**src/rtl/biquad_filter.sv**
```systemverilog
// Time-multiplexed direct-form-I biquad: one shared multiplier walks the five
// taps in sequence, so a new sample can be accepted every 7 clocks.
module biquad_filter #(
  parameter int DATA_W = 16,
  parameter int COEF_W = 18,
  parameter int FRAC_W = 16,
  parameter int ACC_W  = DATA_W + COEF_W + 3
) (
  input  logic                     clk_i,
  input  logic                     reset_i,
  input  logic                     clear_i,
  input  logic [1:0]               mode_i,
  input  logic signed [COEF_W-1:0] b0_i,
  input  logic signed [COEF_W-1:0] b1_i,
  input  logic signed [COEF_W-1:0] b2_i,
  input  logic signed [COEF_W-1:0] a1_i,
  input  logic signed [COEF_W-1:0] a2_i,
  input  logic                     valid_i,
  input  logic signed [DATA_W-1:0] data_i,
  output logic                     ready_o,
  output logic                     valid_o,
  output logic signed [DATA_W-1:0] data_o,
  output logic                     sat_o
);

  localparam int PROD_W = DATA_W + COEF_W;

  localparam logic [1:0] MODE_MUTE   = 2'd0;
  localparam logic [1:0] MODE_BYPASS = 2'd1;
  localparam logic [1:0] MODE_FIR    = 2'd2;

  localparam logic signed [ACC_W-1:0] ROUND_INIT =
    {{(ACC_W-FRAC_W){1'b0}}, 1'b1, {(FRAC_W-1){1'b0}}};
  localparam logic signed [ACC_W-1:0] MAX_A =
    {{(ACC_W-DATA_W+1){1'b0}}, {(DATA_W-1){1'b1}}};
  localparam logic signed [ACC_W-1:0] MIN_A =
    {{(ACC_W-DATA_W+1){1'b1}}, {(DATA_W-1){1'b0}}};

  typedef enum logic [1:0] {IDLE, MAC, OUT} state_t;

  state_t state;
  state_t state_nxt;

  logic [2:0]               step;
  logic [1:0]               mode_cap;
  logic signed [DATA_W-1:0] x_cap;
  logic signed [COEF_W-1:0] b0_cap;
  logic signed [COEF_W-1:0] b1_cap;
  logic signed [COEF_W-1:0] b2_cap;
  logic signed [COEF_W-1:0] a1_cap;
  logic signed [COEF_W-1:0] a2_cap;
  logic signed [DATA_W-1:0] x1;
  logic signed [DATA_W-1:0] x2;
  logic signed [DATA_W-1:0] y1;
  logic signed [DATA_W-1:0] y2;
  logic signed [ACC_W-1:0]  acc;

  logic signed [COEF_W-1:0] coef_sel;
  logic signed [DATA_W-1:0] samp_sel;
  logic                     sub_sel;
  logic                     zero_sel;
  logic signed [PROD_W-1:0] coef_ext;
  logic signed [PROD_W-1:0] samp_ext;
  logic signed [PROD_W-1:0] prod;
  logic signed [ACC_W-1:0]  prod_ext;
  logic signed [ACC_W-1:0]  acc_nxt;
  logic signed [DATA_W-1:0] res;
  logic                     res_sat;
  logic [DATA_W:0]          rs;

  // Drop the fraction (rounding bias was preloaded into the accumulator) and clamp.
  function automatic logic [DATA_W:0] round_sat(input logic signed [ACC_W-1:0] a);
    logic signed [ACC_W-1:0] sh;
    sh = a >>> FRAC_W;
    if (sh > MAX_A)
      return {1'b1, MAX_A[DATA_W-1:0]};
    else if (sh < MIN_A)
      return {1'b1, MIN_A[DATA_W-1:0]};
    else
      return {1'b0, sh[DATA_W-1:0]};
  endfunction

  assign ready_o = (state == IDLE);

  always_comb begin
    state_nxt = state;
    case (state)
      IDLE:    if (valid_i) state_nxt = MAC;
      MAC:     if (step == 3'd4) state_nxt = OUT;
      OUT:     state_nxt = IDLE;
      default: state_nxt = IDLE;
    endcase
  end

  always_ff @(posedge clk_i or posedge reset_i) begin
    if (reset_i)
      state <= IDLE;
    else if (clear_i)
      state <= IDLE;
    else
      state <= state_nxt;
  end

  // Tap selection for the shared multiplier; feedback taps are subtracted.
  always_comb begin
    coef_sel = b0_cap;
    samp_sel = x_cap;
    sub_sel  = 1'b0;
    zero_sel = 1'b0;
    case (step)
      3'd0: begin coef_sel = b0_cap; samp_sel = x_cap; end
      3'd1: begin coef_sel = b1_cap; samp_sel = x1;    end
      3'd2: begin coef_sel = b2_cap; samp_sel = x2;    end
      3'd3: begin coef_sel = a1_cap; samp_sel = y1; sub_sel = 1'b1; end
      3'd4: begin coef_sel = a2_cap; samp_sel = y2; sub_sel = 1'b1; end
      default: zero_sel = 1'b1;
    endcase
    if (sub_sel && (mode_cap == MODE_FIR))
      zero_sel = 1'b1;
  end

  always_comb begin
    coef_ext = {{DATA_W{coef_sel[COEF_W-1]}}, coef_sel};
    samp_ext = {{COEF_W{samp_sel[DATA_W-1]}}, samp_sel};
    prod     = coef_ext * samp_ext;
    prod_ext = zero_sel ? '0 : {{(ACC_W-PROD_W){prod[PROD_W-1]}}, prod};
    acc_nxt  = sub_sel ? (acc - prod_ext) : (acc + prod_ext);
  end

  always_comb begin
    rs      = round_sat(acc);
    res     = rs[DATA_W-1:0];
    res_sat = rs[DATA_W];
    case (mode_cap)
      MODE_MUTE:   begin res = '0;    res_sat = 1'b0; end
      MODE_BYPASS: begin res = x_cap; res_sat = 1'b0; end
      default: ;
    endcase
  end

  always_ff @(posedge clk_i or posedge reset_i) begin
    if (reset_i) begin
      step     <= '0;
      mode_cap <= '0;
      x_cap    <= '0;
      b0_cap   <= '0;
      b1_cap   <= '0;
      b2_cap   <= '0;
      a1_cap   <= '0;
      a2_cap   <= '0;
      x1       <= '0;
      x2       <= '0;
      y1       <= '0;
      y2       <= '0;
      acc      <= '0;
      valid_o  <= 1'b0;
      sat_o    <= 1'b0;
      data_o   <= '0;
    end else if (clear_i) begin
      step    <= '0;
      x1      <= '0;
      x2      <= '0;
      y1      <= '0;
      y2      <= '0;
      acc     <= '0;
      valid_o <= 1'b0;
      sat_o   <= 1'b0;
    end else begin
      valid_o <= 1'b0;
      sat_o   <= 1'b0;
      case (state)
        IDLE: begin
          if (valid_i) begin
            mode_cap <= mode_i;
            x_cap    <= data_i;
            b0_cap   <= b0_i;
            b1_cap   <= b1_i;
            b2_cap   <= b2_i;
            a1_cap   <= a1_i;
            a2_cap   <= a2_i;
            acc      <= ROUND_INIT;
            step     <= '0;
          end
        end
        MAC: begin
          acc  <= acc_nxt;
          step <= step + 3'd1;
        end
        OUT: begin
          data_o  <= res;
          sat_o   <= res_sat;
          valid_o <= 1'b1;
          if (mode_cap == MODE_MUTE) begin
            x1 <= '0;
            x2 <= '0;
            y1 <= '0;
            y2 <= '0;
          end else begin
            x2 <= x1;
            x1 <= x_cap;
            y2 <= y1;
            y1 <= res;
          end
        end
        default: ;
      endcase
    end
  end

endmodule

```
**config.mk**
```make
export PLATFORM = ihp-sg13g2
export DESIGN_NAME = biquad_filter
export DESIGN_NICKNAME = d
export VERILOG_FILES = /design/src/rtl/biquad_filter.sv
export SDC_FILE = /design/constraint.sdc
export NUM_CORES = 1
export LEC_CHECK = 0
export BUFFER_PORTS_ARGS = -buffer_cell sg13g2_buf_4
export CELL_PAD_IN_SITES_DETAIL_PLACEMENT = 0
export CELL_PAD_IN_SITES_GLOBAL_PLACEMENT = 2
export CORE_AREA = 22 22 489 492
export CTS_BUF_LIST = sg13g2_buf_2
export DETAILED_ROUTE_END_ITERATION = 6
export DIE_AREA = 0 0 511 514
export PLACE_DENSITY_LB_ADDON = 0.1
export REMOVE_ABC_BUFFERS = 1
export SYNTH_ARGS = -nofsm -noshare
export SYNTH_HDL_FRONTEND = slang
export SYNTH_SLANG_ARGS = --single-unit
```
**constraint.sdc**
```tcl
create_clock -name clk_i -period 9.88 [get_ports clk_i]
set_input_delay 0.988 -clock clk_i [delete_from_list [all_inputs] [get_ports clk_i]]
set_output_delay 0.988 -clock clk_i [all_outputs]
set_load 0.02 [all_outputs]
```
==> metrics.csv <==
metric,value,unit
TAP cells,0,
Synth Cell Area,0.0541,mm^2
WL final,168000,um
startpoint types,flop,
DP HPWL,143000,um
Residual DRC,0,
vias per cell,6.43,
first-pass GRT wire length,237000,um
Longest Clk Path Bufs,3,
hold crit path type,reg -> reg,
"Reg clk slew, reported paths",60,ps
Boundary Pins,131,
number of cells on the worst reg-to-reg path,44,
crit path max fanout,8,
RSZ-0062 raised after global routing,no,
DRT Metal2 WL,82200,um
Num CTS Buffers,65,
FP Rows,124,
root buffer cell,buf_2,
router iterations before antenna repair,5,
nets@finish,4482,
Clock Latency Late Sink,620,ps
Critical Path Most Common Cell,o21ai_1,
GRT overflow,0,
Yosys reg bits,232,
Die ar.,0.263,mm^2
largest net degree at the start of global routing,9,
Synth area leader,dfrbpq_1,
max incr delay on CP,530,ps
via count,28300,
Synth top cells by count,"nand2_1, xnor2_1, o21ai_1",
setup TNS,0,ps
clk sinks,232,
Filler cells,15700,
Slew @ Worst Pin,881,ps
Slew headroom,64.9,%
die height,514,um
max-cap viol count,0,
mean post-synth cell area,12.5,um^2
diode count,0,
final setup vio count,0,
post-route ant nets,0,
drt wl/cell,38.2,um
number of global-route vias before repair,29600,
post-cts resize count,0,
endpoint class of the critical path,flop,
min cycle time layout,8960,ps
antenna violations before repair,7,
core area,0.219,mm^2
Ys Warns,1,
f_max,0.112,GHz
final hold viol count,0,
"top cells by area, synth","dfrbpq_1, xnor2_1, nand2_1",
CP arrival,9420,ps
Routed Metal4 length,2100,um
"Primary FF master, synth",dfrbpq_1,
CTS tree,built,
Yosys top cell area share,21.0,%
clk_skew,93.1,ps
gr usage total,8.09,%
Metal3 wire len,83800,um
Max Slew Vio Count,0,
flop-to-flop setup slack,920,ps
Worst path slowest cell,a221oi_1,
synth-to-layout area growth,0.141,%
Cells after Synth,4327,
status,completed,
final period utilization,90.7,%
most common cell in the netlist,nand2_1,
WS Path Type,reg -> reg,
required time of the critical path,10340,ps
Unique masters post-synth,40,
max-fanout violation count,0,
H-Tree Depth,3,
Initial Utilization,24.8,%
# port buffers,130,
Initial DRC Count,1054,
Hold Path Stages,2,
register area share after synthesis,21.0,%
chip width,511,um
Placer Congestion,0.519,
fraction of layout cells with a size suffix above 1,6.11,%
-- flip-flops by register name, summed over array words and instances (netlist names), 18 cells and up --
register  flops
a1_cap       18
a2_cap       18
acc          37
b0_cap       18
b1_cap       18
b2_cap       18
-- critical path, delay by kind of cell (launching register included) --
family | cells | cell delay, ps
buffers and inverters | 4 | 680
AOI/OAI and AO/OA | 19 | 3810
xor gates and xnor gates | 6 | 1590
and+or+nand+nor | 13 | 2050
muxes | 2 | 450
DFF | 1 | 230
-- cells in the final DEF, fill, tap and decap left out, types with 33 or more instances in the layout --
cell and count:
xnor2_1 481, nor2b_1 78, nor2_1 352, a221oi_1 76, a21o_1 125, nand2b_1 103
buf_2 74, nand2_1 571, nand3b_1 33, or2_1 61, nor3_1 58, xor2_1 176
a21oi_1 256, nand3_1 114, buf_4 133, inv_1 176, and2_1 91, dfrbpq_1 232
a22oi_1 134, and3_1 39, buf_1 293, o21ai_1 405, mux2_1 174
-- path summary, 6_finish.rpt --
check	end	startpoint
setup / recovery	acc[34]	step[0]
setup reg to reg	acc[34]	step[0]
hold reg to reg	x2[10]	x1[10]
min in group asynchronous	x_cap[14]	reset_i
max in group asynchronous	acc[3]	reset_i
hold / removal	x2[10]	x1[10]
-- layout make-up --
| type | instances | area (um^2) | share of cell area, % |
|---|---|---|---|
| timing repair buffer | 435 | 4140 | 7.63 |
| clock buffer | 65 | 590 | 1.09 |
| multi-input combinational | 3486 | 37100 | 68.4 |
| clock inverter | 35 | 201 | 0.372 |
| sequential | 232 | 11400 | 21.0 |
| inverter | 150 | 822 | 1.52 |
-- cell families (layout without fill, tap and decap cells) --
| kind of cell | Yosys count | in the layout | share of synthesized area, % |
|---|---|---|---|
| and+or+nand+nor | 1642 | 1642 | 25.8 |
| AOI/OAI and AO/OA | 1012 | 1012 | 19.2 |
| xor gates and xnor gates | 657 | 657 | 17.6 |
| buffers and inverters | 609 | 685 | 10.5 |
| DFF | 232 | 232 | 21.0 |
| muxes | 175 | 175 | 5.90 |
-- routing by layer --
layer   up-vias  global-route usage (%)  part of all wire (%)
Metal4        6                       0                   1.2
Metal3      270                    15.0                    50
Metal5        -                       0                 0.042
Metal1    14700                       -                     -
Metal2    13300                    17.5                    49
-- repair_timing --
item                                    CTS  global route
endpoints found under the setup margin    0             3
setup buffers                             0             6
hold buffers                              0             0
-- metrics by stage --
step / worst slack [ps] / cell area (um^2) / utilization (%) / hold WS (ps) / instances
6_report: 915 / 54200 / 24.8 / 300 / 4403
5_1_grt: 7.39 / 54200 / 24.8 / 331 / 4403
4_1_cts: 664 / 54100 / 24.8 / 309 / 4397
3_5_place_dp: 716 / 53400 / 24.4 / 291 / 4297
3_3_place_gp: 689 / 53400 / 24.4 / 296 / 4297
2_1_floorplan: 1320 / 49300 / - / 270 / 3868
Power is not shown: default switching activity piles up to over one toggle a cycle in this logic, so the estimate is an artifact.
